### src/rtl/bram_port_arbiter.sv
// rtl/bram_port_arbiter.sv - zero-fill sequencer and round-robin two-port arbiter for a single-port block RAM
module bram_port_arbiter #(
    parameter int ADDR_WIDTH = 10,
    parameter int DATA_WIDTH = 32
) (
    input  logic                  clk,
    input  logic                  rst,
    input  logic                  clear,
    output logic                  init_done,
    input  logic                  req0_valid,
    output logic                  req0_ready,
    input  logic                  req0_we,
    input  logic [ADDR_WIDTH-1:0] req0_addr,
    input  logic [DATA_WIDTH-1:0] req0_wdata,
    input  logic                  req1_valid,
    output logic                  req1_ready,
    input  logic                  req1_we,
    input  logic [ADDR_WIDTH-1:0] req1_addr,
    input  logic [DATA_WIDTH-1:0] req1_wdata,
    output logic                  rsp0_valid,
    output logic [DATA_WIDTH-1:0] rsp0_rdata,
    output logic                  rsp1_valid,
    output logic [DATA_WIDTH-1:0] rsp1_rdata,
    output logic                  bram_we,
    output logic [ADDR_WIDTH-1:0] bram_addr,
    output logic [DATA_WIDTH-1:0] bram_wdata,
    input  logic [DATA_WIDTH-1:0] bram_rdata
);

    localparam logic [0:0] ST_INIT = 1'b0;
    localparam logic [0:0] ST_RUN  = 1'b1;

    logic [0:0]            state;
    logic [ADDR_WIDTH-1:0] fill_cnt;
    logic                  last_grant;
    logic                  rsp0_pend;
    logic                  rsp1_pend;
    logic                  running;
    logic                  grant0;
    logic                  grant1;

    // Grant decision: single requester wins outright, contention goes to the one not served last; a clear cycle grants nothing
    always_comb begin
        running = (state == ST_RUN);
        grant0  = running && !clear && req0_valid && (!req1_valid || last_grant);
        grant1  = running && !clear && req1_valid && (!req0_valid || !last_grant);
    end

    assign req0_ready = grant0;
    assign req1_ready = grant1;
    assign init_done  = running;

    // RAM port mux: fill writes during INIT (suppressed while reset is held), otherwise the granted request
    always_comb begin
        bram_we    = 1'b0;
        bram_addr  = req0_addr;
        bram_wdata = req0_wdata;
        if (state == ST_INIT) begin
            bram_we    = !rst;
            bram_addr  = fill_cnt;
            bram_wdata = '0;
        end else if (grant1) begin
            bram_we    = req1_we;
            bram_addr  = req1_addr;
            bram_wdata = req1_wdata;
        end else if (grant0) begin
            bram_we    = req0_we;
        end
    end

    // Sequencer: walk the fill counter to the last address then run; clear restarts the fill
    always_ff @(posedge clk or posedge rst) begin
        if (rst) begin
            state      <= ST_INIT;
            fill_cnt   <= '0;
            last_grant <= 1'b1;
        end else begin
            case (state)
                ST_INIT: begin
                    fill_cnt <= fill_cnt + 1'b1;
                    if (&fill_cnt) begin
                        state <= ST_RUN;
                    end
                end
                default: begin
                    if (clear) begin
                        state    <= ST_INIT;
                        fill_cnt <= '0;
                    end else if (grant0) begin
                        last_grant <= 1'b0;
                    end else if (grant1) begin
                        last_grant <= 1'b1;
                    end
                end
            endcase
        end
    end

    // Response tracking: the RAM returns data one cycle after the access, so flag which port owns that slot
    always_ff @(posedge clk or posedge rst) begin
        if (rst) begin
            rsp0_pend <= 1'b0;
            rsp1_pend <= 1'b0;
        end else begin
            rsp0_pend <= grant0;
            rsp1_pend <= grant1;
        end
    end

    assign rsp0_valid = rsp0_pend;
    assign rsp1_valid = rsp1_pend;
    assign rsp0_rdata = bram_rdata;
    assign rsp1_rdata = bram_rdata;

endmodule
### config.mk
export PLATFORM = ihp-sg13g2
export DESIGN_NAME = bram_port_arbiter
export DESIGN_NICKNAME = d
export VERILOG_FILES = /design/src/rtl/bram_port_arbiter.sv
export SDC_FILE = /design/constraint.sdc
export NUM_CORES = 1
export LEC_CHECK = 0
export ABC_AREA = 0
export BUFFER_PORTS_ARGS = -buffer_cell sg13g2_buf_2
export CORE_ASPECT_RATIO = 0.9
export CORE_MARGIN = 30
export CORE_UTILIZATION = 38
export CTS_BUF_LIST = sg13g2_buf_16
export CTS_CLUSTER_DIAMETER = 30
export CTS_CLUSTER_SIZE = 5
export DETAILED_ROUTE_END_ITERATION = 10
export GPL_TIMING_DRIVEN = 0
export PLACE_DENSITY = 0.95
export SYNTH_ARGS = -nofsm -noshare
export SYNTH_HDL_FRONTEND = slang
export SYNTH_SLANG_ARGS = --single-unit
### constraint.sdc
create_clock -name clk -period 2.3 [get_ports clk]
set_input_delay 0.345 -clock clk [delete_from_list [all_inputs] [get_ports clk]]
set_output_delay 0.345 -clock clk [all_outputs]
set_load 0.005 [all_outputs]
After elaboration in Yosys (flattened, before gate mapping):

Index checks and enable logic that the tools add are counted.

* register bits: 14
* input bits: 123
* word-level logic and storage cells: 37

* add/sub/neg operators: 1
* equal/unequal tests: 1
* muxes and demuxes: 14
* bitwise operators: 1
* reduce and logical (&&, ||, !) cells: 15

Operators by type and width (count)
* 2-to-1 mux 32 bit: 2
* 2-to-1 mux 10 bit: 4
* adder 10 x 1 -> 10 bit, second input constant: 1
* AND reduction 10 bit: 1
* 2-to-1 mux 1 bit: 8
* logical AND 1 bit: 5
* logical NOT 1 bit: 5
* AND reduction 3 bit: 1
* logical OR 1 bit: 2
* inequality test 2 bit, second input constant: 1
* nonzero test 2 bit: 1
* inverter 1 bit: 1

Depth between registers and ports, before layout:

Gate-level depths: netlist (run 1).

* word-level depth: 7
* gate-level depth with buffers: 6

Worst setup path after synthesis (run 1):

Ideal clock, no wire load.

* kind: input-to-output
* from: in clear
* to: out bram_wdata[26]
* data arrival time: 0.893 ns
* data required time: 1.955 ns
* slack: 1.062 ns
* stages on the path: 6
* cell sequence: nor2b_2 > nand3_1 > buf_2 > buf_4 > nand3_1 > o21ai_1

* longest elaborated chain between the ends: 6

Ends and longest elaborated chain
* start, declared: RTL line 8 `input logic clear,`
* logical NOT 1 bit: RTL line 46 `grant1 = running && !clear && req1_valid && (!req0_valid || !last_grant);`
* logical AND 1 bit (3 in series): RTL line 46
* 2-to-1 mux 32 bit: RTL line 62 `end else if (grant1) begin`
* 2-to-1 mux 32 bit: RTL line 58 `if (state == ST_INIT) begin`
* end, declared: RTL line 26 `output logic [DATA_WIDTH-1:0] bram_wdata,`

No other way between the ends.

Worst setup path after layout (run 1):

* from: in clear
* to: out bram_wdata[20]

The elaborated chain is that of the path after synthesis.

==> results.yml, run 1 <==
outcome:
  status: "completed"
timing:
  finalCriticalPeriod_ns: 1.890
  rsz0062_at_grt: "false"
  timing.setup.tns_ns: 0
  tightest_slew_ns: 0.2389
  finalClockSkew_ns: 0.001196
  drv_fanout: 0
  setup_ws_ns: 0.4102
  fmax_mhz: 529.2
  final_max_slew_viol_count: 0
  setup_viol: 0
  fin_crit_sh: 0.8216
  hold_viol: 0
  slew_headroom: 0.9047
clock_tree:
  cts_setup_buffers: 0
  cts_buffers: 3
  cts_root_buf: "buf_16"
  cts_tree: "done"
  numClockSinks: 14
  clk_latency_ns: 0.12
  postCtsHoldBufs: 0
  clockBufferDepth: 2
  clkTransAtPathRegs_ns: 0.02
  htree_levels: 1
  cts_repair_resize_count: 0
cells_and_area:
  final_util: 0.6892
  drive_gt1_frac: 0.4224
  area_growth_syn_to_layout_pct: 71.76
  antenna_cells: 0
  multi_input_area_sq_um: 1401
  final_nets: 634
  regArea_sq_um: 685.8
  n_fill_cell: 373
placement:
  dp_slack_ns: 0.4230
  gp_congestion: 0.6461
  hpwl_mm: 14.65
  portBuffers: 202
power_and_ir_drop:
  switchingPower_uw: 248.4
  power_density_nw_per_um2: 202.4
  p_clk_frac: 0.251
  p_leak_uw: 0.1859
  seq_power_share: 0.457
  power.internal_uw: 772.0
  p_sw_frac: 0.2434
  p_comb_frac: 0.292
  ir_drop_mv: 2.127
synth:
  syn-cell-area_sq_um: 2936
  synth_seq_area_share: 0.2336
  yosys.cell_types.count: 21
  synthCells: 285
  synthFlopType: "dfrbpq_1"
  syn_avg_cell_area_sq_um: 10.30
  syn_nets: 408
  yosys_warnings: 1
  synth.ff_latch_count: 14
global_routing:
  grt_pass1_vias: 2531
  grt_start_max_net_pins: 9
  overflow: 0
  gr-usage-all-layers: 0.09483
  antenna_found_initial: 0
  grt_pass1_wl_mm: 21.68
worst_setup_path:
  start_kind: "primary input"
  crit_type: "primary input to primary output"
  crit_required_ns: 1.96
  worst_ep_arrival_time_ns: 1.54
  r2r_slack_ns: 1.13
  cp-end-kind: "primary output"
  crit_fanout: 8
floorplan:
  die_h_um: 143.4
  rows: 21
  taps: 0
  die_w_um: 152.7
  ios: 235
  start_util: 0.4013
  die-area_sq_um: 21890
  design.core.area_sq_um: 7316
drt:
  drt_iter0_markers: 135
  vias: 2609
  drc: 0
  first_pass_iters: 4
  ant_nets: 0
  routed_via_density: 5.126
  routed_wl_mm: 15.97
  avgRoutedWirePerCell_um: 31.38
worst_hold_path:
  holdCritPathClass: "flip-flop to flip-flop"
run:
  cap_violations: 0
[state kept, by name, indices dropped and copies added (netlist names)]
signal      flops
rsp0_valid      1
fill_cnt       10
rsp1_valid      1
last_grant      1
init_done       1
[synthesized netlist by cell type (2+ instances only)]
master | number | area share
xor2_1 | 4 | 0.020
o21ai_1 | 43 | 0.13
nor3_1 | 7 | 0.022
buf_1 | 72 | 0.18
and3_1 | 2 | 0.0087
nand3b_1 | 5 | 0.022
nand2_1 | 18 | 0.045
a21oi_1 | 2 | 0.0062
dfrbpq_1 | 14 | 0.23
buf_4 | 6 | 0.030
inv_1 | 39 | 0.072
a22oi_1 | 3 | 0.011
nand2b_1 | 2 | 0.0062
nand4_1 | 2 | 0.0074
buf_2 | 3 | 0.0093
nand3_1 | 50 | 0.15
nor2_1 | 7 | 0.017
a21o_1 | 3 | 0.013
[area by class of cell]
cell class | count | share of cell area
inverters | 39 | 0.04210
flip-flops and latches | 14 | 0.1360
repair buffers | 221 | 0.3908
multi-input cells | 151 | 0.2778
plain buffers | 81 | 0.1263
clock buffers | 3 | 0.02699
[layer usage]
metal | global-route usage | share of wire | wire length, um | vias up
Metal1 | - | - | - | 1332
Metal2 | 0.2325 | 0.51 | 8085 | 1201
Metal3 | 0.1513 | 0.46 | 7362 | 76
Metal4 | 0.007233 | 0.033 | 524 | 0
Metal5 | 0 | 0 | 0 | -
[per-stage QoR]
step | cell area [sq um] | instances | hold WS [ns] | power (uW)
2_1_floorplan | 2936 | 285 | 0.2773 | 579.4
6_report | 5042 | 509 | 0.3151 | 1021
5_1_grt | 5042 | 509 | 0.3344 | 1064
4_1_cts | 5042 | 509 | 0.3150 | 1023
3_5_place_dp | 4906 | 506 | 0.3087 | 761.8
3_3_place_gp | 4768 | 487 | 0.2908 | 745.3
[cells by family after synthesis]
group,after synthesis,share of synthesized area
AO/OA/AOI/OAI,51,0.1631
XOR/XNOR,4,0.01978
buffers and inverters,120,0.2893
flip-flops,14,0.2336
AND/OR/NAND/NOR,96,0.2942
[worst max-delay path, cell delays in order]
cell and delay (ns):
buf_2 0.09, nor2b_2 0.13, nand3_1 0.16, buf_2 0.13
buf_1 0.15, buf_4 0.12, buf_1 0.15, o21ai_1 0.15
buf_2 0.12
[final timing paths]
path,endpoint,cells after the start,from
worst max-delay path,bram_wdata[20],9,clear
min in group asynchronous,last_grant,3,rst
worst min register to register,last_grant,2,last_grant
max in group asynchronous,fill_cnt[7],3,rst
worst max register to register,fill_cnt[4],6,init_done
worst min-delay path,last_grant,2,last_grant
[cell usage in the layout, fill, tap and decap left out, types with 3 or more instances in the layout]
cell type	Yosys	final
nand2_1	18	18
xor2_1	4	4
buf_2	3	205
a22oi_1	3	3
o21ai_1	43	43
dfrbpq_1	14	14
nor2_1	7	7
buf_4	6	6
buf_16	0	3
buf_1	72	91
nor3_1	7	7
a21o_1	3	3
nand3_1	50	50
nand3b_1	5	5
inv_1	39	39
[power groups by stage]
stage               Sequential, uW  Clock (uW)  Combinational, uW
floorplan                      452           0                127
global placement               462           0                283
detailed placement             468           0                294
CTS                            467         257                299
global route                   473         265                325
finish                         467         256                298
Power figures use the tool's default switching activity.
==> inputs of run 2 (changes only) <==
--- a/config.mk
+++ b/config.mk
@@ -9,13 +9,13 @@
 export BUFFER_PORTS_ARGS = -buffer_cell sg13g2_buf_2
 export CORE_ASPECT_RATIO = 0.9
 export CORE_MARGIN = 30
-export CORE_UTILIZATION = 38
+export CORE_UTILIZATION = 32
 export CTS_BUF_LIST = sg13g2_buf_16
 export CTS_CLUSTER_DIAMETER = 30
 export CTS_CLUSTER_SIZE = 5
 export DETAILED_ROUTE_END_ITERATION = 10
 export GPL_TIMING_DRIVEN = 0
-export PLACE_DENSITY = 0.95
+export PLACE_DENSITY = 0.89
 export SYNTH_ARGS = -nofsm -noshare
 export SYNTH_HDL_FRONTEND = slang
 export SYNTH_SLANG_ARGS = --single-unit
==> constraint.sdc (replaced) <==
create_clock -name clk -period 1.5 [get_ports clk]
set_input_delay 0.225 -clock clk [delete_from_list [all_inputs] [get_ports clk]]
set_output_delay 0.225 -clock clk [all_outputs]
set_load 0.005 [all_outputs]
==> run 2 against run 1 <==
  * Global-route usage shrank 0.97 points
  * Combinational power increased by 51%
  * Die area grew 11%
  * Wire length rose by 0.77%
  * Count of clock-buffer cells in the layout is the same
  * Via count is 2.0% lower
  * Clock skew fell by 0.00055 ns
  * Worst setup slack worse by 0.34 ns
  * Power grew 53%
  * Sequential power increased by 53%
  * Sequential cell count unchanged
==> results.yml, run 2 (same netlist as run 1, synthesis figures left out) <==
outcome:
  status: "completed"
global_routing:
  grt_pass1_wl_mm: 21.40
  gr-usage-all-layers: 0.08513
  grt_pass1_vias: 2453
  grt_start_max_net_pins: 9
  overflow: 0
  antenna_found_initial: 0
worst_setup_path:
  start_kind: "flip-flop"
  crit_required_ns: 1.27
  crit_fanout: 8
  rr_endpoint: "fill_cnt[9]"
  cp-end-kind: "primary output"
  worstRegToRegCells: 5
  r2r_slack_ns: 0.39
  worst_ep_arrival_time_ns: 1.20
  r2r_start: "fill_cnt[0]"
  crit_type: "flip-flop to primary output"
timing:
  finalClockSkew_ns: 0.0006493
  final_max_slew_viol_count: 0
  timing.setup.tns_ns: 0
  tightest_slew_ns: 0.2479
  drv_fanout: 0
  setup_viol: 0
  finalCriticalPeriod_ns: 1.427
  rsz0062_at_grt: "true"
  slew_headroom: 0.9011
  fin_crit_sh: 0.9515
  hold_viol: 0
  fmax_mhz: 700.6
power_and_ir_drop:
  ir_drop_mv: 3.696
  power_density_nw_per_um2: 304.5
  p_leak_uw: 0.2622
floorplan:
  start_util: 0.3366
  die-area_sq_um: 24280
  design.core.area_sq_um: 8722
  ios: 235
  die_h_um: 150.9
  die_w_um: 161.0
  taps: 0
  rows: 23
drt:
  wl_metal3_mm: 7.330
  ant_nets: 0
  routed_via_density: 5.006
  first_pass_iters: 4
  avgRoutedWirePerCell_um: 31.50
  dr_wl_metal4_um: 492
  vias: 2558
  wl_metal2_mm: 8.272
  routed_wl_mm: 16.10
  drc: 0
  drt_iter0_markers: 114
cells_and_area:
  area_growth_syn_to_layout_pct: 74.17
  drive_gt1_frac: 0.4442
  regArea_sq_um: 689.5
  final_area_sq_um: 5113
  n_fill_cell: 510
  final_nets: 636
  largest_register_ffs: 10
  final_util: 0.5862
  multi_input_area_sq_um: 1406
  largest_register: "fill_cnt"
  mostFrequentLayoutCells: "210 x buf_2, 84 x buf_1, 50 x nand3_1"
  layout_commonest_cell: "buf_2"
  antenna_cells: 0
placement:
  portBuffers: 202
  hpwl_mm: 14.72
  dpl_cell_area_sq_um: 4899
  gp_congestion: 0.6497
clock_tree:
  clk_latency_ns: 0.12
  clockBufferDepth: 2
  cts_root_buf: "buf_16"
  cts_buffers: 3
  clkTransAtPathRegs_ns: 0.02
  cts_tree: "done"
  htree_levels: 1
  numClockSinks: 14
worst_hold_path:
  hold_path_end: "rsp0_valid"
  holdCritPathClass: "primary input to flip-flop"
  min_from: "req0_valid"
  min_delay_path_depth: 2
run:
  cap_violations: 0
==> run 2: cell count changes in the layout (fill, tap and decap cells not counted) <==
cell,change
buf_1,-7
buf_2,+5
buf_4,+3
dfrbpq_1,-2
dfrbpq_2,+2
buf_8,+1
nand2b_1,-1
nand2b_2,+1
==> run 2: worst max-delay path, cell delays in order (launching register included) <==
cell and delay (ns):
dfrbpq_2 0.20, nor2b_2 0.12, nand3_1 0.12, buf_2 0.13, buf_8 0.09, buf_4 0.08, buf_2 0.12, o21ai_1 0.11
buf_2 0.11
==> run 2: what timing repair did <==
action,in CTS,in global routing
endpoints found under the setup margin,38,33
pin swaps,1,2
hold buffers,0,0
setup buffers,2,1
gates resized for setup,8,9
endpoints found under the hold margin,0,0
gates cloned,0,0
==> run 2: routing by layer <==
layer / up-vias / share of wire / global-route usage
Metal1: 1329 / - / -
Metal4: 0 / 0.031 / 0.002670
Metal3: 63 / 0.46 / 0.1366
Metal5: - / 0 / 0
Metal2: 1166 / 0.51 / 0.2111
==> run 2: layout make-up <==
cell class | count | area share
Clock buffer | 3 | 0.02661
Sequential cell | 14 | 0.1348
Buffer | 81 | 0.1246
Inverter | 39 | 0.04152
Timing Repair Buffer | 223 | 0.3974
Multi-Input combinational cell | 151 | 0.2750
==> run 2: worst max path at each step <==
stage	slack (ns)	cells past startpoint	to	start
6_report	0.07	8	bram_wdata[24]	init_done
5_1_grt	-0.007	8	bram_wdata[16]	init_done
3_3_place_gp	0.12	7	bram_wdata[1]	clear
4_1_cts	0.01	9	bram_wdata[16]	last_grant
2_1_floorplan	0.45	6	bram_wdata[26]	init_done
3_5_place_dp	-0.18	10	bram_wdata[24]	clear
==> run 2: power breakdown <==
part / switching [uW] / internal (uW)
logic: 190 / 259
clock network: 102 / 291
registers: 77.9 / 637
total: 370 / 1190
==> run 2: through the flow <==
stage / total power (uW) / hold slack [ns] / cells / setup WS, ns
2_1_floorplan: 888.4 / 0.2773 / 285 / 0.4548
3_3_place_gp: 1140 / 0.2891 / 487 / 0.1198
3_5_place_dp: 1161 / 0.2967 / 505 / -0.1828
4_1_cts: 1557 / 0.2890 / 510 / 0.01329
5_1_grt: 1615 / 0.3132 / 511 / -0.006733
6_report: 1557 / 0.2998 / 511 / 0.07270
==> inputs of run 3 (changes only) <==
--- a/config.mk
+++ b/config.mk
@@ -7,15 +7,17 @@
 export LEC_CHECK = 0
 export ABC_AREA = 0
 export BUFFER_PORTS_ARGS = -buffer_cell sg13g2_buf_2
+export CELL_PAD_IN_SITES_DETAIL_PLACEMENT = 0
+export CELL_PAD_IN_SITES_GLOBAL_PLACEMENT = 1
 export CORE_ASPECT_RATIO = 0.9
 export CORE_MARGIN = 30
-export CORE_UTILIZATION = 32
+export CORE_UTILIZATION = 19
 export CTS_BUF_LIST = sg13g2_buf_16
 export CTS_CLUSTER_DIAMETER = 30
 export CTS_CLUSTER_SIZE = 5
 export DETAILED_ROUTE_END_ITERATION = 10
 export GPL_TIMING_DRIVEN = 0
-export PLACE_DENSITY = 0.89
+export PLACE_DENSITY = 0.87
 export SYNTH_ARGS = -nofsm -noshare
 export SYNTH_HDL_FRONTEND = slang
 export SYNTH_SLANG_ARGS = --single-unit
==> run 3 against run 2 <==
  * Sequential power barely moved
  * Power fell by 0.10%
  * Count of clock-buffer cells in the layout did not move
  * Critical path depth did not move
  * Sequential cell count did not move
  * Combinational power barely moved
  * Worst hold slack got worse by 0.00075 ns
  * Die area rose by 40%
  * Critical endpoint is now bram_wdata[13]
  * Largest cell class unchanged
  * Largest power group unchanged
==> results.yml, run 3 (same netlist as run 1, synthesis figures left out) <==
cells_and_area:
  area_growth_syn_to_layout_pct: 77.69
  antenna_cells: 0
  layout.cells.non_filler: 514
  layout_commonest_cell: "buf_2"
  final_util: 0.3410
  largest_register: "fill_cnt"
  mostFrequentLayoutCells: "209 x buf_2, 82 x buf_1, 50 x nand3_1"
  largest_register_ffs: 10
  final_nets: 639
  drive_gt1_frac: 0.4494
clock_tree:
  cts_tree: "done"
  clkTransAtPathRegs_ns: 0.02
  clk_latency_ns: 0.12
  clockBufferDepth: 2
  numClockSinks: 14
  cts_buffers: 3
  htree_levels: 1
  cts_root_buf: "buf_16"
drt:
  drc: 0
  avgRoutedWirePerCell_um: 31.41
  routed_wl_mm: 16.14
  routed_via_density: 4.798
  first_pass_iters: 4
  drt_iter0_markers: 135
  vias: 2466
  ant_nets: 0
worst_setup_path:
  worstRegToRegCells: 5
  cp-end-kind: "primary output"
  rr_endpoint: "fill_cnt[9]"
  crit_required_ns: 1.27
  crit_fanout: 8
  r2r_start: "fill_cnt[0]"
  worst_ep_arrival_time_ns: 1.20
  r2r_slack_ns: 0.41
  crit_type: "flip-flop to primary output"
  start_kind: "flip-flop"
timing:
  setup_ws_ns: 0.07776
  rsz0062_at_grt: "false"
  hold_viol: 0
  slew_headroom: 0.9094
  fin_crit_sh: 0.9482
  fmax_mhz: 703.1
  drv_fanout: 0
  finalCriticalPeriod_ns: 1.422
  timing.hold.ws_ns: 0.2990
  finalClockSkew_ns: 0.0009399
  setup_viol: 0
  final_max_slew_viol_count: 0
  tightest_slew_ns: 0.2272
global_routing:
  grt_start_max_net_pins: 9
  gr-usage-all-layers: 0.06053
  antenna_found_initial: 0
  overflow: 0
  grt_pass1_vias: 2489
  grt_pass1_wl_mm: 21.53
floorplan:
  design.core.area_sq_um: 15300
  taps: 0
  die-area_sq_um: 33990
  die_h_um: 177.9
  start_util: 0.1919
  die_w_um: 191.0
  ios: 235
  rows: 31
placement:
  dp_slack_ns: -0.2718
  dp_cells: 505
  gp_congestion: 0.6366
  hpwl_mm: 14.75
  portBuffers: 202
run:
  cap_violations: 0
worst_hold_path:
  holdCritPathClass: "primary input to flip-flop"
  min_from: "req0_valid"
  hold_path_end: "rsp0_valid"
  min_delay_path_depth: 2
power_and_ir_drop:
  power_density_nw_per_um2: 298.1
  p_leak_uw: 0.6655
  fin_total_pwr_uw: 1555
  ir_drop_mv: 6.922
outcome:
  status: "completed"
-- run 3: critical path, cell delays in order (launching register included) --
cell,delay (ns)
dfrbpq_2,0.20
nor2b_2,0.12
nand3_1,0.15
buf_2,0.13
buf_8,0.09
buf_4,0.08
buf_8,0.08
o21ai_1,0.10
buf_2,0.11
-- run 3: report_power, final --
part	internal, uW	switching, uW
Combinational	257	189
Sequential	636	76.3
Clock	291	105
Total	1180	371
-- run 3: per-stage QoR --
step,setup TNS [ns],cell area (sq um)
after CTS,0,5089
after global placement,0,4768
after detailed placement,-4.418,4899
after floorplan,0,2936
after global routing,0,5216
final,0,5216
-- run 3: layer usage --
metal | wire length [um] | part of all wire | vias to the layer above | track usage
Metal5 | 0 | 0 | - | 0
Metal4 | 202 | 0.013 | 0 | 0
Metal3 | 7106 | 0.44 | 43 | 0.09377
Metal2 | 8834 | 0.55 | 1086 | 0.1552
Metal1 | - | - | 1337 | -
-- run 3: how the worst max path moves through the flow --
stage                         start             end  slack [ns]  cells after the start
after floorplan           init_done  bram_wdata[26]        0.45                      6
after global placement        clear  bram_wdata[26]        0.08                      8
after detailed placement      clear   bram_wdata[0]       -0.27                      9
after CTS                 init_done  bram_wdata[13]        0.03                      8
after global routing      init_done  bram_wdata[21]      0.0009                      8
final                     init_done  bram_wdata[13]        0.08                      8
-- run 3: what timing repair did --
item | 4_1_cts | 5_1_grt
resized for setup | 12 | 19
hold buffers | 0 | 0
pin swaps | 1 | 5
setup buffers | 3 | 3
setup endpoints to repair | 40 | 39
-- run 3: final cells by class --
type	count	area (sq um)
Fill cell	1043	10080
Inverter	39	214.1
Timing Repair Buffer	226	2125
Clock buffer	3	136.1
Buffer	81	653.2
Multi-Input combinational cell	151	1401
Sequential cell	14	687.7
